**config.mk**
```make
export PLATFORM = ihp-sg13g2
export DESIGN_NAME = seq_gen_flat
export DESIGN_NICKNAME = d
export VERILOG_FILES = /design/src/rtl/seq_gen_pkg.sv /design/src/rtl/seq_gen_if.sv /design/src/rtl/seq_gen_piso.sv /design/src/rtl/seq_gen.sv /design/src/flat_wrapper.sv
export SDC_FILE = /design/constraint.sdc
export NUM_CORES = 1
export LEC_CHECK = 0
export ABC_AREA = 1
export BUFFER_PORTS_ARGS = -buffer_cell sg13g2_buf_2
export CAP_MARGIN = 30
export CORE_AREA = 18 18 81 84
export CTS_CLUSTER_DIAMETER = 30
export CTS_CLUSTER_SIZE = 5
export DETAILED_ROUTE_END_ITERATION = 7
export DIE_AREA = 0 0 99 102
export PLACE_DENSITY = 0.68
export SYNTH_ARGS = -nofsm -noshare
export SYNTH_HDL_FRONTEND = slang
export SYNTH_HIERARCHICAL = 1
export SYNTH_SLANG_ARGS = --single-unit
export TNS_END_PERCENT = 10
```
**constraint.sdc**
```tcl
create_clock -name clk -period 1.28 [get_ports clk]
set_input_delay 0.064 -clock clk [delete_from_list [all_inputs] [get_ports clk]]
set_output_delay 0.064 -clock clk [all_outputs]
set_load 0.005 [all_outputs]
```
**src/rtl/seq_gen_pkg.sv**
```systemverilog
// Shared types and defaults for the serial frame transmitter.
package seq_pkg;

   // Transmitter phases: idle, sync pattern, payload, inter-frame gap.
   typedef enum logic [1:0] {
      ST_IDLE = 2'd0,
      ST_SYNC = 2'd1,
      ST_DATA = 2'd2,
      ST_GAP  = 2'd3
   } state_t;

   localparam int         SYNC_W_DEF   = 4;
   localparam logic [3:0] SYNC_PAT_DEF = 4'b1011;

   function automatic int max3(input int a, input int b, input int c);
      int m;
      m = (a > b) ? a : b;
      return (m > c) ? m : c;
   endfunction

   // Counter must hold every per-state cycle index without wrapping.
   function automatic int cnt_width(input int a, input int b, input int c);
      int w;
      w = $clog2(max3(a, b, c) + 1);
      return (w < 1) ? 1 : w;
   endfunction

endpackage

```
**src/rtl/seq_gen_if.sv**
```systemverilog
// Payload handshake and serial output bundle of the frame transmitter.
//
// Handshake: a payload transfers at a rising edge where load and ready are
// both high. ready is registered and never depends on load in the same cycle;
// load while ready is low is ignored and data_in is not sampled.
interface seq_gen_if #(
   parameter int DATA_W = 8
);
   import seq_pkg::*;

   logic              load;
   logic [DATA_W-1:0] data_in;
   logic              ready;
   logic              out;
   logic              out_valid;
   logic              frame_start;
   logic              done;
   state_t            state_dbg;

   // Payload source and serial line observer.
   modport master (
      output load,
      output data_in,
      input  ready,
      input  out,
      input  out_valid,
      input  frame_start,
      input  done,
      input  state_dbg
   );

   // The transmitter itself.
   modport slave (
      input  load,
      input  data_in,
      output ready,
      output out,
      output out_valid,
      output frame_start,
      output done,
      output state_dbg
   );

endinterface

```
**src/rtl/seq_gen_piso.sv**
```systemverilog
// Parallel-in / serial-out register: load wins over shift, MSB is the serial tap.
module piso_shift #(
   parameter int W = 8
) (
   input  logic         clk,
   input  logic         rst,
   input  logic         load,
   input  logic         shift,
   input  logic [W-1:0] d,
   output logic         msb
);

   logic [W-1:0] sh_q;

   // Capture a new word or move the remaining bits one place toward the MSB.
   always_ff @(posedge clk or negedge rst) begin
      if (!rst) begin
         sh_q <= '0;
      end else if (load) begin
         sh_q <= d;
      end else if (shift) begin
         sh_q <= sh_q << 1;
      end
   end

   assign msb = sh_q[W-1];

endmodule

```
**src/rtl/seq_gen.sv**
```systemverilog
// Serial frame transmitter: sync pattern, then payload MSB first, then an
// idle gap. Every output is a flop; the next output values are derived from
// the next state so each bit appears exactly in the cycle its state covers.
module seq_gen
   import seq_pkg::*;
#(
   parameter int                SYNC_W   = SYNC_W_DEF,
   parameter logic [SYNC_W-1:0] SYNC_PAT = SYNC_PAT_DEF,
   parameter int                DATA_W   = 8,
   parameter int                GAP      = 1,
   parameter logic              IDLE_BIT = 1'b0
) (
   input logic      clk,
   input logic      rst,
   seq_gen_if.slave bus
);

   localparam int CNT_W = cnt_width(SYNC_W, DATA_W, GAP);

   // Last cycle index inside each counted state.
   localparam logic [CNT_W-1:0] SYNC_LAST = CNT_W'(SYNC_W - 1);
   localparam logic [CNT_W-1:0] DATA_LAST = CNT_W'(DATA_W - 1);
   localparam logic [CNT_W-1:0] GAP_LAST  = CNT_W'((GAP > 0) ? (GAP - 1) : 0);

   state_t           state_q, state_d;
   logic [CNT_W-1:0] cnt_q, cnt_d;

   logic accept;
   logic sh_load, sh_shift, sh_msb;

   logic out_q, out_d;
   logic valid_q, valid_d;
   logic fs_q, fs_d;
   logic done_q, done_d;
   logic ready_q, ready_d;

   assign accept = bus.load && ready_q;

   // Payload holder; its MSB is the payload bit due on the line next.
   piso_shift #(
      .W (DATA_W)
   ) u_piso (
      .clk   (clk),
      .rst   (rst),
      .load  (sh_load),
      .shift (sh_shift),
      .d     (bus.data_in),
      .msb   (sh_msb)
   );

   // State and per-state cycle counter; the counter restarts on every state change.
   always_ff @(posedge clk or negedge rst) begin
      if (!rst) begin
         state_q <= ST_IDLE;
         cnt_q   <= '0;
      end else begin
         state_q <= state_d;
         cnt_q   <= cnt_d;
      end
   end

   // Next state: state_q/cnt_q describe the bit currently on the line.
   always_comb begin
      state_d = state_q;
      cnt_d   = cnt_q;
      case (state_q)
         ST_IDLE: begin
            if (accept) begin
               state_d = ST_SYNC;
               cnt_d   = '0;
            end
         end
         ST_SYNC: begin
            if (cnt_q == SYNC_LAST) begin
               state_d = ST_DATA;
               cnt_d   = '0;
            end else begin
               cnt_d = cnt_q + 1'b1;
            end
         end
         ST_DATA: begin
            if (cnt_q == DATA_LAST) begin
               state_d = (GAP > 0) ? ST_GAP : ST_IDLE;
               cnt_d   = '0;
            end else begin
               cnt_d = cnt_q + 1'b1;
            end
         end
         ST_GAP: begin
            if (cnt_q == GAP_LAST) begin
               state_d = ST_IDLE;
               cnt_d   = '0;
            end else begin
               cnt_d = cnt_q + 1'b1;
            end
         end
         default: begin
            state_d = ST_IDLE;
            cnt_d   = '0;
         end
      endcase
   end

   // Next output values, taken from the state the next cycle will be in.
   // The payload register shifts on the same edge its MSB is copied to out,
   // so the register always holds the bit for the following data cycle.
   always_comb begin
      out_d    = IDLE_BIT;
      valid_d  = 1'b0;
      fs_d     = accept;
      done_d   = 1'b0;
      ready_d  = (state_d == ST_IDLE);
      sh_load  = accept;
      sh_shift = 1'b0;
      case (state_d)
         ST_SYNC: begin
            valid_d = 1'b1;
            for (int i = 0; i < SYNC_W; i++) begin
               if (cnt_d == CNT_W'(SYNC_W - 1 - i)) begin
                  out_d = SYNC_PAT[i];
               end
            end
         end
         ST_DATA: begin
            valid_d  = 1'b1;
            out_d    = sh_msb;
            sh_shift = 1'b1;
            done_d   = (cnt_d == DATA_LAST);
         end
         default: begin
            out_d = IDLE_BIT;
         end
      endcase
   end

   // Output flops; reset leaves the line idle and ready low until the first edge.
   always_ff @(posedge clk or negedge rst) begin
      if (!rst) begin
         out_q   <= IDLE_BIT;
         valid_q <= 1'b0;
         fs_q    <= 1'b0;
         done_q  <= 1'b0;
         ready_q <= 1'b0;
      end else begin
         out_q   <= out_d;
         valid_q <= valid_d;
         fs_q    <= fs_d;
         done_q  <= done_d;
         ready_q <= ready_d;
      end
   end

   assign bus.out         = out_q;
   assign bus.out_valid   = valid_q;
   assign bus.frame_start = fs_q;
   assign bus.done        = done_q;
   assign bus.ready       = ready_q;
   assign bus.state_dbg   = state_q;

endmodule

```
**src/flat_wrapper.sv**
```systemverilog
// flat-port wrapper written by rule: the top's interface ports become plain ports
module seq_gen_flat import seq_pkg::*;
#(
   parameter int                SYNC_W   = SYNC_W_DEF,
   parameter logic [SYNC_W-1:0] SYNC_PAT = SYNC_PAT_DEF,
   parameter int                DATA_W   = 8,
   parameter int                GAP      = 1,
   parameter logic              IDLE_BIT = 1'b0
)
  (clk, rst, bus_load, bus_data_in, bus_ready, bus_out, bus_out_valid, bus_frame_start, bus_done, bus_state_dbg);
  seq_gen_if #(.DATA_W(DATA_W)) bus_i ();
  input logic clk;
  input logic rst;
  input wire logic [$bits(bus_i.load)-1:0] bus_load;
  input wire logic [$bits(bus_i.data_in)-1:0] bus_data_in;
  output wire logic [$bits(bus_i.ready)-1:0] bus_ready;
  output wire logic [$bits(bus_i.out)-1:0] bus_out;
  output wire logic [$bits(bus_i.out_valid)-1:0] bus_out_valid;
  output wire logic [$bits(bus_i.frame_start)-1:0] bus_frame_start;
  output wire logic [$bits(bus_i.done)-1:0] bus_done;
  output wire logic [$bits(bus_i.state_dbg)-1:0] bus_state_dbg;
  assign bus_i.load = bus_load;
  assign bus_i.data_in = bus_data_in;
  assign bus_ready = bus_i.ready;
  assign bus_out = bus_i.out;
  assign bus_out_valid = bus_i.out_valid;
  assign bus_frame_start = bus_i.frame_start;
  assign bus_done = bus_i.done;
  assign bus_state_dbg = bus_i.state_dbg;
  seq_gen #(.SYNC_W(SYNC_W), .SYNC_PAT(SYNC_PAT), .DATA_W(DATA_W), .GAP(GAP), .IDLE_BIT(IDLE_BIT)) u_core (.clk(clk), .rst(rst), .bus(bus_i));
endmodule
```
# Yosys cells after proc, flatten, opt, wreduce, memory -nomap -nowiden
# Index checks and enable logic that the tools add are counted.
# word_totals
elab_cells,47
input_bits,11
output_inout_bits,7
register_bits,19
# classes
n_reduce_logical,7
n_eq_ne,11
add_sub_neg,1
n_mux,20
# ops
op,n
$mux 4,4
$mux 8,2
$pmux 4 s4,1
$eq 4x2->1 const B,3
$eq 4x3->1 const B,2
$logic_not 4->1,2
$mux 2,4
$pmux 2 s4,1
$mux 1,7
$eq 2x2->1 const B,3
$add 4x1->4 const B,1
$eq 2x1->1 const B,2
$eq 4x1->1 const B,1
$logic_not 2->1,2
$pmux 1 s2,1
$reduce_bool 2->1,1
$reduce_or 2->1,1
$logic_and 1x1->1,1

# Longest topological paths before layout
# Gate-level depths: netlist (run 1).
# depth
depth_word,9
depth_mapped,11
mapped_depth_nobuf,11

# By module
# Netlist (run 1), hierarchy kept.
# modules_own_cells
module,instances,cells_each,seq_area_each_um2,area_per_inst_um2
seq_gen,1,77,538.9,1085.0
piso_shift,1,42,391.9,684.0

# Worst setup path before layout (run 1)
# No wires, ideal clock.
# synth_timing
kind,register to register
startpoint,register u_core.state_q[0] (netlist: u_core/bus.state_dbg[0])
endpoint,register u_core.u_piso.sh_q[1]
setup_time_ns,0.125
stages_incl_launch_ff,11
t_required_ns,1.155
setup_slack_ns,0.212
n_path_buf,0
period_less_slack_ns,1.068
t_arrival_ns,0.943
cell_sequence,dfrbpq_1 > nor2_2 > inv_1 > nor2_1 > nand2b_2 > nor2_2 > nand2_2 > inv_1 > nor2_2 > nand2_1 > nand3_1
# synth_via
elab_chain_cells,5
elab_cells_between_ends,12
cone_classes,eq/ne (4); mux (6); reduce/logical (2)
# synth_lines
item,line_no,source
"start, declared",seq_gen.sv:25,"state_t state_q, state_d;"
"start signal, assigned",seq_gen.sv:57,state_q <= state_d;
$eq 2x2->1 (tied with other cells),seq_gen.sv:66,case (state_q)
$pmux 2 s4 *,seq_gen.sv:66,
$eq 2x2->1 *,seq_gen.sv:115,case (state_d)
$mux 1 *,seq_gen.sv:115,
net u_core.sh_shift,seq_gen.sv:29,"logic sh_load, sh_shift, sh_msb;"
$reduce_bool 2->1 (no source line) *,--,
"end signal, assigned",seq_gen_piso.sv:22,sh_q <= sh_q << 1;
"end, declared",seq_gen_piso.sv:13,logic [W-1:0] sh_q;
# The timed path passes the listed nets; every way through them passes the cells marked *.
# A chain may end at the register's enable or synchronous reset.

# Worst setup path after layout (run 1)
# layout_timing
startpoint,register u_core.cnt_q[0]
endpoint,register u_core.u_piso.sh_q[4]
# layout_via
elab_chain_cells,6
elab_cells_between_ends,10
cone_classes,eq/ne (3); mux (5); reduce/logical (2)
# layout_lines
item,line_no,source
"start, declared",seq_gen.sv:26,"logic [CNT_W-1:0] cnt_q, cnt_d;"
"start signal, assigned",seq_gen.sv:58,cnt_q <= cnt_d;
$eq 4x3->1 (tied with other cells),seq_gen.sv:82,if (cnt_q == DATA_LAST) begin
$mux 2 (on tied branches),"seq_gen.sv:82, seq_gen.sv:74, seq_gen.sv:90",
$pmux 2 s4 *,seq_gen.sv:66,
$eq 2x2->1 *,seq_gen.sv:115,
$mux 1 *,seq_gen.sv:115,
net u_core.sh_shift,seq_gen.sv:29,
$reduce_bool 2->1 (no source line) *,--,
# Marked as above.

==> results of run 1 <==
## metal layers
| layer | track usage [%] | part of all wire, % | vias to the layer above |
|---|---|---|---|
| Metal1 | - | - | 444 |
| Metal4 | 0 | 1.9 | 0 |
| Metal3 | 6.949 | 40 | 15 |
| Metal5 | 0 | 0 | - |
| Metal2 | 12.51 | 58 | 347 |
## state kept, by name, summed over array words and instances, names as in the netlist
signal                  cells
u_core/bus.done             1
u_core/u_piso/sh_q          8
u_core/bus.out              1
u_core/bus.out_valid        1
u_core/bus.frame_start      1
u_core/cnt_q                4
u_core/bus.state_dbg        2
u_core/bus.ready            1
## final cells by class
cell class | instances | area (sq um)
clock buffers | 5 | 45.36
clock inverters | 1 | 5.443
fillers | 271 | 1999
inverters | 16 | 96.16
multi-input cells | 83 | 723.9
flip-flops and latches | 19 | 934.4
repair buffers | 24 | 205.0
## cell usage after synthesis
| cell type | number |
|---|---|
| sg13g2_nand2b_2 | 1 |
| sg13g2_nor3_1 | 1 |
| sg13g2_nand3_1 | 22 |
| sg13g2_dfrbpq_1 | 19 |
| sg13g2_o21ai_1 | 1 |
| sg13g2_nor2_1 | 8 |
| sg13g2_xnor2_1 | 1 |
| sg13g2_inv_1 | 14 |
| sg13g2_xor2_1 | 1 |
| sg13g2_inv_2 | 2 |
| sg13g2_nor2_2 | 6 |
| sg13g2_nand2b_1 | 1 |
| sg13g2_nor2b_1 | 3 |
| sg13g2_nand2_1 | 29 |
| sg13g2_a21oi_1 | 3 |
| sg13g2_nand2_2 | 6 |
| sg13g2_buf_8 | 1 |
## stage by stage
step                cells  setup slack, ns  utilization [%]  hold slack (ns)
finish                148           0.1824            50.14          0.03918
global route          148          0.02210            50.14          0.03647
CTS                   145          0.06279            49.37          0.03405
detailed placement    139          0.07871            48.10           0.2454
global placement      139           0.1214            48.10           0.2380
floorplan             119           0.2124                -           0.1610
## worst max-delay path by stage
stage	startpoint	endpoint	slack (ns)	cells after the start
after CTS	u_core/bus.state_dbg[1]	u_core/u_piso/sh_q[4]	0.06	10
after global placement	u_core/bus.state_dbg[0]	u_core/u_piso/sh_q[6]	0.12	10
after global routing	u_core/cnt_q[0]	u_core/u_piso/sh_q[4]	0.02	10
after detailed placement	u_core/bus.state_dbg[1]	u_core/u_piso/sh_q[4]	0.08	10
final	u_core/cnt_q[0]	u_core/u_piso/sh_q[4]	0.18	11
after floorplan	u_core/bus.state_dbg[0]	u_core/u_piso/sh_q[1]	0.21	10
## power by group through the flow
stage / clock network, uW / registers (uW) / logic (uW)
after floorplan: 0 / 1270 / 547
after global placement: 0 / 1280 / 736
after detailed placement: 0 / 1280 / 747
after CTS: 210 / 1270 / 754
after global routing: 233 / 1300 / 917
final: 199 / 1280 / 779
## critical path, delay by kind of cell, from the launching register on
kind | cells | cell delay [ns]
simple gates | 6 | 0.44
buf+inv | 4 | 0.23
flops | 1 | 0.22
compound gates | 1 | 0.08
## kinds of logic after synthesis
family	Yosys count	share of synthesized area, %
simple gates	77	37.23
flops	19	52.62
buf+inv	17	6.462
compound gates	4	2.051
xor+xnor	2	1.641
## timing repair
action | in CTS | in global routing
setup buffers | 0 | 3
endpoints found under the setup margin | 0 | 8
gates resized for setup | 0 | 4
==> metrics.txt, run 1 <==
# TYPE chip_impl_metric gauge
chip_impl_metric{name="yosysTopAreaCellShare",unit="%"} 52.62
chip_impl_metric{name="viasPerCell",unit=""} 5.446
chip_impl_info{name="worstPathCellList",value="nand2_2 > inv_2 > nand2_2 > inv_1 > a21oi_1 > inv_1 > nand2_2 > inv_4 > nor2_2 > nand2_1 > nand3_1"} 1
chip_impl_info{name="worst_flop_to_flop_path_endpoint",value="u_core/u_piso/sh_q[4]"} 1
chip_impl_metric{name="relSlewSlack",unit="%"} 91.27
chip_impl_info{name="layout_common_cells",value="sg13g2_nand2_1, sg13g2_buf_2, sg13g2_nand3_1"} 1
chip_impl_metric{name="sequentialPowerShare",unit="%"} 56.6
chip_impl_metric{name="crit_path_max_incr_delay",unit="ns"} 0.22
chip_impl_metric{name="switching_fraction",unit="%"} 30.68
chip_impl_metric{name="path_max_fanout",unit=""} 8
chip_impl_metric{name="metal4RoutedLength",unit="um"} 55
chip_impl_metric{name="metal3WireLength",unit="um"} 1170
chip_impl_metric{name="syn_area_per_cell",unit="sq um"} 14.87
chip_impl_metric{name="post_synth_inst_count",unit=""} 119
chip_impl_metric{name="timing.critical_path.required",unit="ns"} 1.34
chip_impl_metric{name="tap_cells",unit=""} 0
chip_impl_metric{name="grt_start_max_net_pins",unit=""} 9
chip_impl_metric{name="fmax",unit="MHz"} 911.1
chip_impl_metric{name="final_net_count",unit=""} 160
chip_impl_metric{name="power_density",unit="mW/mm^2"} 1121
chip_impl_info{name="r2r-start",value="u_core/cnt_q[0]"} 1
chip_impl_metric{name="p_leak",unit="uW"} 0.1273
chip_impl_metric{name="ctsHtreeMaxLevel",unit=""} 2
chip_impl_metric{name="grt_pass1_wl",unit="um"} 5140
chip_impl_metric{name="die_h",unit="um"} 102
chip_impl_info{name="setup.worst_path.class",value="reg2reg"} 1
chip_impl_metric{name="dr_pass1_iterations",unit=""} 4
chip_impl_metric{name="drv_fanout",unit=""} 0
chip_impl_metric{name="syn_nets",unit=""} 130
chip_impl_metric{name="detailroute.via_count",unit=""} 806
chip_impl_metric{name="clock_latency",unit="ns"} 0.19
chip_impl_metric{name="finalSetupTns",unit="ns"} 0
chip_impl_metric{name="grt-ovfl-total",unit=""} 0
chip_impl_metric{name="floorplan.die_area",unit="sq mm"} 0.01010
chip_impl_metric{name="timing.final.setup_violations",unit=""} 0
chip_impl_metric{name="worst-endpoint-arrival",unit="ns"} 1.16
chip_impl_metric{name="clock_path_buffers",unit=""} 2
chip_impl_info{name="rsz0062_at_grt",value="no"} 1
chip_impl_metric{name="placedInstanceArea",unit="sq mm"} 0.001929
chip_impl_metric{name="drt.antenna.violating_nets",unit=""} 0
chip_impl_metric{name="cts_hold_buf",unit=""} 0
chip_impl_metric{name="p_comb_share",unit="%"} 34.6
chip_impl_metric{name="drv.max_cap_violation_count",unit=""} 0
chip_impl_info{name="hold-path-endpoint",value="u_core/u_piso/sh_q[0]"} 1
chip_impl_metric{name="timing.final.crit_share",unit="%"} 85.75
chip_impl_info{name="cell_taking_the_most_area_after_synthesis",value="sg13g2_dfrbpq_1"} 1
chip_impl_metric{name="irDropWorstVdd",unit="V"} 0.01562
chip_impl_metric{name="remaining_drc_errors",unit=""} 0
chip_impl_metric{name="synth.lib_cells_used.distinct",unit=""} 17
chip_impl_metric{name="gr-usage-all-layers",unit="%"} 4.725
chip_impl_metric{name="grt_pass1_vias",unit=""} 859
chip_impl_metric{name="avgRoutedWirePerCell",unit="um"} 19.67
chip_impl_metric{name="timing_hold_violations_final",unit=""} 0
chip_impl_info{name="leading_cell_type_in_the_layout_fill_and_taps_excluded",value="sg13g2_nand2_1"} 1
chip_impl_metric{name="ff2ff_path_depth",unit=""} 11
chip_impl_metric{name="final_period_minus_worst_setup_slack",unit="ns"} 1.098
chip_impl_metric{name="final_max_slew_viol_count",unit=""} 0
chip_impl_metric{name="fin_total_pwr",unit="uW"} 2253
chip_impl_metric{name="die_width",unit="um"} 99
chip_impl_metric{name="io_pins",unit=""} 18
chip_impl_metric{name="numCtsBuffers",unit=""} 5
chip_impl_metric{name="synth-warning-count",unit=""} 5
chip_impl_info{name="outcome",value="complete, no violations"} 1
chip_impl_metric{name="worst_pin_slew",unit="ns"} 0.2188
chip_impl_metric{name="initial_utilization",unit="%"} 44.12
chip_impl_metric{name="clk_pin_slew",unit="ns"} 0.06
chip_impl_metric{name="syn2layout_area_growth",unit="%"} 13.64
chip_impl_metric{name="gp_congestion",unit=""} 0.4954
chip_impl_info{name="timing.critical_path.from_type",value="register"} 1
chip_impl_metric{name="core_area",unit="sq mm"} 0.004010
chip_impl_metric{name="drtIter0Drc",unit=""} 59
chip_impl_metric{name="row_count",unit=""} 17
chip_impl_metric{name="postSynthRegisterBits",unit=""} 19
chip_impl_metric{name="drive_above_1_share",unit="%"} 27.03
chip_impl_info{name="hp_class",value="in2reg"} 1
chip_impl_metric{name="routed_wirelength",unit="um"} 2911
chip_impl_info{name="crit_path_end_kind",value="register"} 1
chip_impl_info{name="timing.critical_path.slowest_stage_cell",value="sg13g2_dfrbpq_1"} 1
chip_impl_metric{name="insertedDiodeCount",unit=""} 0
chip_impl_metric{name="grt_antenna_before_repair",unit=""} 0
chip_impl_metric{name="synth-seq-area-share",unit="%"} 52.62
chip_impl_metric{name="p_int",unit="uW"} 1562
chip_impl_info{name="hold_path_startpoint",value="bus_data_in[0]"} 1
chip_impl_metric{name="p_switching",unit="uW"} 691.3
chip_impl_metric{name="clock_sink_count",unit=""} 19
chip_impl_metric{name="metal2_length",unit="um"} 1685
chip_impl_metric{name="fin_area",unit="sq mm"} 0.002010
chip_impl_metric{name="timing.hold.worst_path_depth",unit=""} 3
chip_impl_metric{name="worst_clock_skew",unit="ns"} 0.009054
chip_impl_info{name="ys_top_cells_by_area",value="sg13g2_dfrbpq_1, sg13g2_nand2_1, sg13g2_nand3_1, sg13g2_inv_1, sg13g2_nand2_2"} 1
chip_impl_metric{name="io_buffers",unit=""} 17
chip_impl_metric{name="synth.cell_area",unit="sq mm"} 0.001769
chip_impl_info{name="path_common_cell",value="sg13g2_nand2_2"} 1
chip_impl_metric{name="clkPwrFrac",unit="%"} 8.8
chip_impl_metric{name="reg2reg_setup_slack",unit="ns"} 0.18
chip_impl_info{name="cts_root_buf",value="sg13g2_buf_2"} 1
chip_impl_metric{name="dpl.hpwl",unit="um"} 2309
chip_impl_info{name="tritoncts",value="built"} 1
Power figures use the tool's default switching activity.
==> run 2, diff against run 1 <==
--- a/config.mk
+++ b/config.mk
@@ -6,7 +6,7 @@
 export NUM_CORES = 1
 export LEC_CHECK = 0
 export ABC_AREA = 1
-export BUFFER_PORTS_ARGS = -buffer_cell sg13g2_buf_2
+export BUFFER_PORTS_ARGS = -buffer_cell sg13g2_buf_4
 export CAP_MARGIN = 30
 export CORE_AREA = 18 18 81 84
 export CTS_CLUSTER_DIAMETER = 30
==> metrics.txt, run 2 (synthesis gave the netlist of run 1 again) <==
# TYPE chip_impl_metric gauge
chip_impl_metric{name="timing_hold_violations_final",unit=""} 0
chip_impl_metric{name="timing.final.crit_share",unit="%"} 86.38
chip_impl_metric{name="p_comb_share",unit="%"} 35.3
chip_impl_info{name="hp_class",value="in2async"} 1
chip_impl_metric{name="timing.critical_path.required",unit="ns"} 1.35
chip_impl_info{name="cts_root_buf",value="sg13g2_buf_2"} 1
chip_impl_metric{name="metal4RoutedLength",unit="um"} 114
chip_impl_metric{name="p_int",unit="uW"} 1601
chip_impl_metric{name="die_width",unit="um"} 99
chip_impl_metric{name="relSlewSlack",unit="%"} 91.28
chip_impl_metric{name="worst_clock_skew",unit="ns"} 0.009077
chip_impl_metric{name="fin_total_pwr",unit="uW"} 2304
chip_impl_metric{name="worst_pin_slew",unit="ns"} 0.2187
chip_impl_metric{name="final_period_minus_worst_setup_slack",unit="ns"} 1.106
chip_impl_metric{name="drv.max_cap_violation_count",unit=""} 0
chip_impl_metric{name="p_switching",unit="uW"} 703.2
chip_impl_metric{name="tap_cells",unit=""} 0
chip_impl_metric{name="detailroute.via_count",unit=""} 850
chip_impl_info{name="worst_flop_to_flop_path_endpoint",value="u_core/u_piso/sh_q[0]"} 1
chip_impl_metric{name="ff2ff_path_depth",unit=""} 10
chip_impl_metric{name="metal2_length",unit="um"} 1663
chip_impl_metric{name="grt_pass1_vias",unit=""} 867
chip_impl_metric{name="p_leak",unit="uW"} 0.1298
chip_impl_metric{name="switching_fraction",unit="%"} 30.52
chip_impl_info{name="timing.critical_path.max_delay_family",value="simple AND/OR/NAND/NOR gates"} 1
chip_impl_metric{name="timing.final.setup_violations",unit=""} 0
chip_impl_metric{name="viasPerCell",unit=""} 5.743
chip_impl_metric{name="clock_sink_count",unit=""} 19
chip_impl_metric{name="insertedDiodeCount",unit=""} 0
chip_impl_metric{name="grt-ovfl-total",unit=""} 0
chip_impl_info{name="leading_cell_type_in_the_layout_fill_and_taps_excluded",value="sg13g2_nand2_1"} 1
chip_impl_metric{name="hold_ws",unit="ns"} 0.04662
chip_impl_metric{name="syn2layout_area_growth",unit="%"} 19.18
chip_impl_metric{name="drive_above_1_share",unit="%"} 28.38
chip_impl_metric{name="initial_utilization",unit="%"} 44.12
chip_impl_metric{name="irDropWorstVdd",unit="V"} 0.01116
chip_impl_info{name="largest_register",value="u_core/u_piso/sh_q"} 1
chip_impl_metric{name="drt.antenna.violating_nets",unit=""} 0
chip_impl_metric{name="path_max_fanout",unit=""} 8
chip_impl_metric{name="worst-endpoint-arrival",unit="ns"} 1.17
chip_impl_metric{name="ctsHtreeMaxLevel",unit=""} 2
chip_impl_metric{name="floorplan.die_area",unit="sq mm"} 0.01010
chip_impl_metric{name="io_buffers",unit=""} 17
chip_impl_metric{name="sequentialPowerShare",unit="%"} 55.8
chip_impl_metric{name="dpl.hpwl",unit="um"} 2347
chip_impl_metric{name="dr_pass1_iterations",unit=""} 4
chip_impl_info{name="outcome",value="complete, no violations"} 1
chip_impl_metric{name="gp_congestion",unit=""} 0.4941
chip_impl_metric{name="cts_hold_buf",unit=""} 0
chip_impl_metric{name="remaining_drc_errors",unit=""} 0
chip_impl_metric{name="final_net_count",unit=""} 160
chip_impl_metric{name="io_pins",unit=""} 18
chip_impl_metric{name="row_count",unit=""} 17
chip_impl_metric{name="largest_reg_flops",unit=""} 8
chip_impl_metric{name="grt_start_max_net_pins",unit=""} 9
chip_impl_metric{name="core_area",unit="sq mm"} 0.004010
chip_impl_info{name="tritoncts",value="built"} 1
chip_impl_metric{name="grt_pass1_wl",unit="um"} 5256
chip_impl_metric{name="numCtsBuffers",unit=""} 5
chip_impl_metric{name="finalSetupTns",unit="ns"} 0
chip_impl_metric{name="routed_wirelength",unit="um"} 3023
chip_impl_info{name="r2r-start",value="u_core/bus.state_dbg[0]"} 1
chip_impl_info{name="path_common_cell",value="sg13g2_nor2_2"} 1
chip_impl_metric{name="power_density",unit="mW/mm^2"} 1093
chip_impl_info{name="timing.critical_path.from_type",value="register"} 1
chip_impl_metric{name="grt_antenna_before_repair",unit=""} 0
chip_impl_metric{name="fmax",unit="MHz"} 904.5
chip_impl_info{name="timing.critical_path.slowest_stage_cell",value="sg13g2_dfrbpq_2"} 1
chip_impl_metric{name="drtIter0Drc",unit=""} 123
chip_impl_metric{name="die_h",unit="um"} 102
chip_impl_info{name="rsz0062_at_grt",value="no"} 1
chip_impl_metric{name="clock_latency",unit="ns"} 0.19
chip_impl_metric{name="timing.critical_path.buf_inv",unit=""} 2
chip_impl_metric{name="crit_path_max_incr_delay",unit="ns"} 0.23
chip_impl_metric{name="gr-usage-all-layers",unit="%"} 4.871
chip_impl_metric{name="avgRoutedWirePerCell",unit="um"} 20.43
chip_impl_metric{name="reg2reg_setup_slack",unit="ns"} 0.17
chip_impl_info{name="crit_path_end_kind",value="register"} 1
chip_impl_metric{name="cp_num_cells",unit=""} 10
chip_impl_info{name="setup.worst_path.class",value="reg2reg"} 1
chip_impl_metric{name="clock_path_buffers",unit=""} 2
chip_impl_info{name="worstPathCellList",value="nor2_2 > inv_1 > nor2_1 > nand2b_2 > nor2_2 > nand2_2 > inv_4 > nor2_2 > nand2_2 > o21ai_1"} 1
chip_impl_info{name="layout_common_cells",value="sg13g2_nand2_1, sg13g2_nand3_1, sg13g2_buf_4"} 1
chip_impl_metric{name="metal3WireLength",unit="um"} 1245
chip_impl_metric{name="drv_fanout",unit=""} 0
chip_impl_metric{name="clk_pin_slew",unit="ns"} 0.06
chip_impl_metric{name="clkPwrFrac",unit="%"} 8.9
chip_impl_metric{name="final_max_slew_viol_count",unit=""} 0
## run 2: worst max path at each step
stage,start,end
floorplan,u_core/bus.state_dbg[0],u_core/u_piso/sh_q[1]
global placement,u_core/bus.state_dbg[1],u_core/u_piso/sh_q[2]
detailed placement,u_core/bus.state_dbg[1],u_core/u_piso/sh_q[0]
CTS,u_core/bus.state_dbg[1],u_core/u_piso/sh_q[0]
global route,u_core/bus.state_dbg[1],u_core/u_piso/sh_q[3]
finish,u_core/bus.state_dbg[0],u_core/u_piso/sh_q[0]
## run 2: metal layers
metal	GRT usage [%]	vias up	part of all wire (%)
Metal4	0	0	3.8
Metal1	-	445	-
Metal5	0	-	0
Metal2	12.65	366	55
Metal3	7.358	39	41
## run 2: worst register-to-register path, stage by stage, from the launching register on
cell	delay (ns)
sg13g2_dfrbpq_2	0.23
sg13g2_nor2_2	0.11
sg13g2_inv_1	0.06
sg13g2_nor2_1	0.06
sg13g2_nand2b_2	0.10
sg13g2_nor2_2	0.04
sg13g2_nand2_2	0.05
sg13g2_inv_4	0.05
sg13g2_nor2_2	0.15
sg13g2_nand2_2	0.08
sg13g2_o21ai_1	0.05
## run 2: power groups by stage
stage	clock network (uW)	registers (uW)	logic (uW)
after floorplan	0	1270	547
after global routing	238	1300	936
after detailed placement	0	1290	781
final	206	1280	814
after CTS	212	1280	786
after global placement	0	1280	769
## run 2: layout make-up
| type | count | area (sq um) |
|---|---|---|
| Clock inverter | 1 | 5.443 |
| Fill cell | 235 | 1901 |
| Sequential cell | 19 | 936.2 |
| Multi-Input combinational cell | 83 | 727.6 |
| Timing Repair Buffer | 24 | 297.6 |
| Inverter | 16 | 96.16 |
| Clock buffer | 5 | 45.36 |
## run 2: timing repair
item,in CTS,in global routing
setup buffers,0,3
resized for setup,0,6
hold endpoints to repair,0,0
setup endpoints to repair,0,8
## run 2: through the flow
stage          instance area [sq um]  setup WS [ns]  utilization [%]  cells
5_1_grt                         2108        0.02236            52.58    148
4_1_cts                         2072        0.02694            51.67    145
2_1_floorplan                   1769         0.2124                -    119
3_5_place_dp                    2021        0.04905            50.41    139
6_report                        2108         0.1744            52.58    148
3_3_place_gp                    2021         0.1170            50.41    139
==> run 3, diff against run 2 <==
--- a/config.mk
+++ b/config.mk
@@ -8,11 +8,11 @@
 export ABC_AREA = 1
 export BUFFER_PORTS_ARGS = -buffer_cell sg13g2_buf_4
 export CAP_MARGIN = 30
-export CORE_AREA = 18 18 81 84
+export CORE_AREA = 20 20 83 86
 export CTS_CLUSTER_DIAMETER = 30
 export CTS_CLUSTER_SIZE = 5
 export DETAILED_ROUTE_END_ITERATION = 7
-export DIE_AREA = 0 0 99 102
+export DIE_AREA = 0 0 103 106
 export PLACE_DENSITY = 0.68
 export SYNTH_ARGS = -nofsm -noshare
 export SYNTH_HDL_FRONTEND = slang
==> metrics.txt, run 3 (synthesis gave the netlist of run 1 again) <==
# TYPE chip_impl_metric gauge
chip_impl_info{name="cts_root_buf",value="sg13g2_buf_2"} 1
chip_impl_metric{name="p_int",unit="uW"} 1589
chip_impl_metric{name="drv.max_cap_violation_count",unit=""} 0
chip_impl_metric{name="tap_cells",unit=""} 0
chip_impl_metric{name="reg2reg_setup_slack",unit="ns"} 0.13
chip_impl_metric{name="insertedDiodeCount",unit=""} 0
chip_impl_metric{name="cts_hold_buf",unit=""} 0
chip_impl_info{name="outcome",value="complete, no violations"} 1
chip_impl_metric{name="gp_congestion",unit=""} 0.5072
chip_impl_info{name="hold_path_startpoint",value="bus_data_in[0]"} 1
chip_impl_metric{name="grt_pass1_vias",unit=""} 872
chip_impl_metric{name="p_switching",unit="uW"} 686.2
chip_impl_metric{name="clock_latency",unit="ns"} 0.18
chip_impl_metric{name="timing.critical_path.buf_inv",unit=""} 2
chip_impl_metric{name="relSlewSlack",unit="%"} 92.03
chip_impl_metric{name="io_pins",unit=""} 18
chip_impl_info{name="worstPathCellList",value="nor2_2 > inv_1 > nor2_1 > nand2b_2 > nor2_2 > nand2_2 > inv_2 > nor2_2 > nand2_1 > nand3_1"} 1
chip_impl_metric{name="clk_pin_slew",unit="ns"} 0.06
chip_impl_metric{name="dpl.hpwl",unit="um"} 2302
chip_impl_metric{name="gr-usage-all-layers",unit="%"} 3.969
chip_impl_info{name="layout_common_cells",value="sg13g2_nand2_1, sg13g2_nand3_1, sg13g2_buf_4, sg13g2_dfrbpq_1, sg13g2_inv_1"} 1
chip_impl_info{name="leading_cell_type_in_the_layout_fill_and_taps_excluded",value="sg13g2_nand2_1"} 1
chip_impl_metric{name="row_count",unit=""} 16
chip_impl_metric{name="final_max_slew_viol_count",unit=""} 0
chip_impl_metric{name="drv_fanout",unit=""} 0
chip_impl_metric{name="grt_antenna_before_repair",unit=""} 0
chip_impl_metric{name="worst_pin_slew",unit="ns"} 0.1998
chip_impl_metric{name="multiInputGateArea",unit="sq um"} 723.9
chip_impl_info{name="timing.critical_path.from_type",value="register"} 1
chip_impl_info{name="rsz0062_at_grt",value="no"} 1
chip_impl_metric{name="ff2ff_path_depth",unit=""} 10
chip_impl_metric{name="clkPwrFrac",unit="%"} 8.8
chip_impl_metric{name="fmax",unit="MHz"} 872.4
chip_impl_metric{name="timing.final.crit_share",unit="%"} 89.56
chip_impl_info{name="r2r-start",value="u_core/bus.state_dbg[0]"} 1
chip_impl_metric{name="metal2_length",unit="um"} 1470
chip_impl_metric{name="worst_clock_skew",unit="ns"} 0.005676
chip_impl_info{name="hold-path-endpoint",value="u_core/u_piso/sh_q[0]"} 1
chip_impl_info{name="crit_path_end_kind",value="register"} 1
chip_impl_info{name="timing.critical_path.max_delay_family",value="simple AND/OR/NAND/NOR gates"} 1
chip_impl_info{name="tritoncts",value="built"} 1
chip_impl_metric{name="metal3WireLength",unit="um"} 1318
chip_impl_metric{name="sequentialPowerShare",unit="%"} 56.0
chip_impl_metric{name="metal4RoutedLength",unit="um"} 31
chip_impl_info{name="largest_register",value="u_core/u_piso/sh_q"} 1
chip_impl_info{name="setup.worst_path.class",value="reg2reg"} 1
chip_impl_metric{name="fin_total_pwr",unit="uW"} 2275
chip_impl_metric{name="core_area",unit="sq mm"} 0.003774
chip_impl_metric{name="final_period_minus_worst_setup_slack",unit="ns"} 1.146
chip_impl_info{name="hp_class",value="in2reg"} 1
chip_impl_metric{name="p_leak",unit="uW"} 0.1175
chip_impl_metric{name="p_comb_share",unit="%"} 35.3
chip_impl_metric{name="die_h",unit="um"} 106
chip_impl_metric{name="io_buffers",unit=""} 17
chip_impl_metric{name="largest_reg_flops",unit=""} 8
chip_impl_metric{name="worst-endpoint-arrival",unit="ns"} 1.22
chip_impl_metric{name="power_density",unit="mW/mm^2"} 1088
chip_impl_metric{name="detailroute.via_count",unit=""} 779
chip_impl_metric{name="dr_pass1_iterations",unit=""} 4
chip_impl_info{name="worst_flop_to_flop_path_endpoint",value="u_core/u_piso/sh_q[1]"} 1
chip_impl_metric{name="numCtsBuffers",unit=""} 5
chip_impl_info{name="timing.critical_path.slowest_stage_cell",value="sg13g2_dfrbpq_1"} 1
chip_impl_info{name="path_common_cell",value="sg13g2_nor2_2"} 1
chip_impl_metric{name="grt_pass1_wl",unit="um"} 4780
chip_impl_metric{name="avgRoutedWirePerCell",unit="um"} 19.19
chip_impl_metric{name="drtIter0Drc",unit=""} 63
chip_impl_metric{name="number_of_fill_cells_in_the_layout",unit=""} 210
chip_impl_metric{name="irDropWorstVdd",unit="V"} 0.007534
chip_impl_metric{name="remaining_drc_errors",unit=""} 0
chip_impl_metric{name="timing_hold_violations_final",unit=""} 0
chip_impl_metric{name="path_max_fanout",unit=""} 8
chip_impl_metric{name="final_net_count",unit=""} 159
chip_impl_metric{name="drive_above_1_share",unit="%"} 27.21
chip_impl_metric{name="syn2layout_area_growth",unit="%"} 18.26
chip_impl_metric{name="timing.hold.worst_path_depth",unit=""} 3
chip_impl_metric{name="viasPerCell",unit=""} 5.299
chip_impl_metric{name="grt_start_max_net_pins",unit=""} 9
chip_impl_metric{name="timing.final.setup_violations",unit=""} 0
chip_impl_metric{name="cts.repair_timing.setup_buffer_count",unit=""} 0
chip_impl_metric{name="ctsHtreeMaxLevel",unit=""} 2
chip_impl_metric{name="drt.antenna.violating_nets",unit=""} 0
chip_impl_metric{name="final_cell_count_no_fill",unit=""} 147
chip_impl_metric{name="crit_path_max_incr_delay",unit="ns"} 0.23
chip_impl_metric{name="timing.critical_path.required",unit="ns"} 1.35
chip_impl_metric{name="placed_cells_incl_taps",unit=""} 141
chip_impl_metric{name="initial_utilization",unit="%"} 46.87
chip_impl_metric{name="post_cts.resized_instances",unit=""} 0
chip_impl_metric{name="die_width",unit="um"} 103
chip_impl_metric{name="clock_path_buffers",unit=""} 2
chip_impl_metric{name="floorplan.die_area",unit="sq mm"} 0.01092
chip_impl_metric{name="final-seq-area",unit="sq um"} 934.4
chip_impl_metric{name="grt-ovfl-total",unit=""} 0
chip_impl_metric{name="routed_wirelength",unit="um"} 2821
chip_impl_metric{name="switching_fraction",unit="%"} 30.16
chip_impl_metric{name="clock_sink_count",unit=""} 19
chip_impl_metric{name="finalSetupTns",unit="ns"} 0
[run 3: cell types whose count changed in the layout (fill, tap and decap cells not counted), sizes merged]
cell	previous run	this run
buf	29	28
[run 3: area by class of cell]
cell class | instances | share of cell area [%]
flip-flops and latches | 19 | 44.67
repair buffers | 23 | 13.88
multi-input cells | 83 | 34.61
inverters | 16 | 4.423
clock inverters | 1 | 0.2602
clock buffers | 5 | 2.168
[run 3: routing by layer]
layer,share of wire (%),up-vias,track usage (%)
Metal4,1.1,0,0
Metal1,-,442,-
Metal5,0,-,0
Metal2,52,328,9.609
Metal3,47,9,6.682
[run 3: metrics by stage]
| step | hold slack, ns | utilization (%) | worst slack [ns] | cell area [sq um] |
|---|---|---|---|---|
| global placement | 0.2339 | 53.94 | 0.1261 | 2036 |
| global route | 0.03072 | 55.43 | 0.008116 | 2092 |
| CTS | 0.03925 | 55.29 | 0.05352 | 2087 |
| floorplan | 0.1610 | - | 0.2124 | 1769 |
| finish | 0.04752 | 55.43 | 0.1337 | 2092 |
| detailed placement | 0.2411 | 53.94 | 0.07672 | 2036 |
[run 3: worst max path at each step]
| stage | from | end | slack (ns) | cells after the start |
|---|---|---|---|---|
| after floorplan | u_core/bus.state_dbg[0] | u_core/u_piso/sh_q[1] | 0.21 | 10 |
| after global placement | u_core/bus.state_dbg[1] | u_core/u_piso/sh_q[0] | 0.13 | 10 |
| after detailed placement | u_core/cnt_q[0] | u_core/u_piso/sh_q[3] | 0.08 | 11 |
| after CTS | u_core/cnt_q[0] | u_core/u_piso/sh_q[3] | 0.05 | 11 |
| after global routing | u_core/bus.state_dbg[0] | u_core/u_piso/sh_q[7] | 0.008 | 10 |
| final | u_core/bus.state_dbg[0] | u_core/u_piso/sh_q[1] | 0.13 | 10 |
[run 3: tightest hold or removal path, stage by stage]
cell and delay (ns):
sg13g2_buf_4 0.06, sg13g2_inv_1 0.03, sg13g2_o21ai_1 0.05
[run 3: power groups by stage]
stage,Sequential (uW),Combinational (uW),Clock (uW)
final,1270,802,200
after global routing,1290,911,230
after CTS,1270,795,208
after detailed placement,1280,791,0
after global placement,1280,781,0
after floorplan,1270,547,0
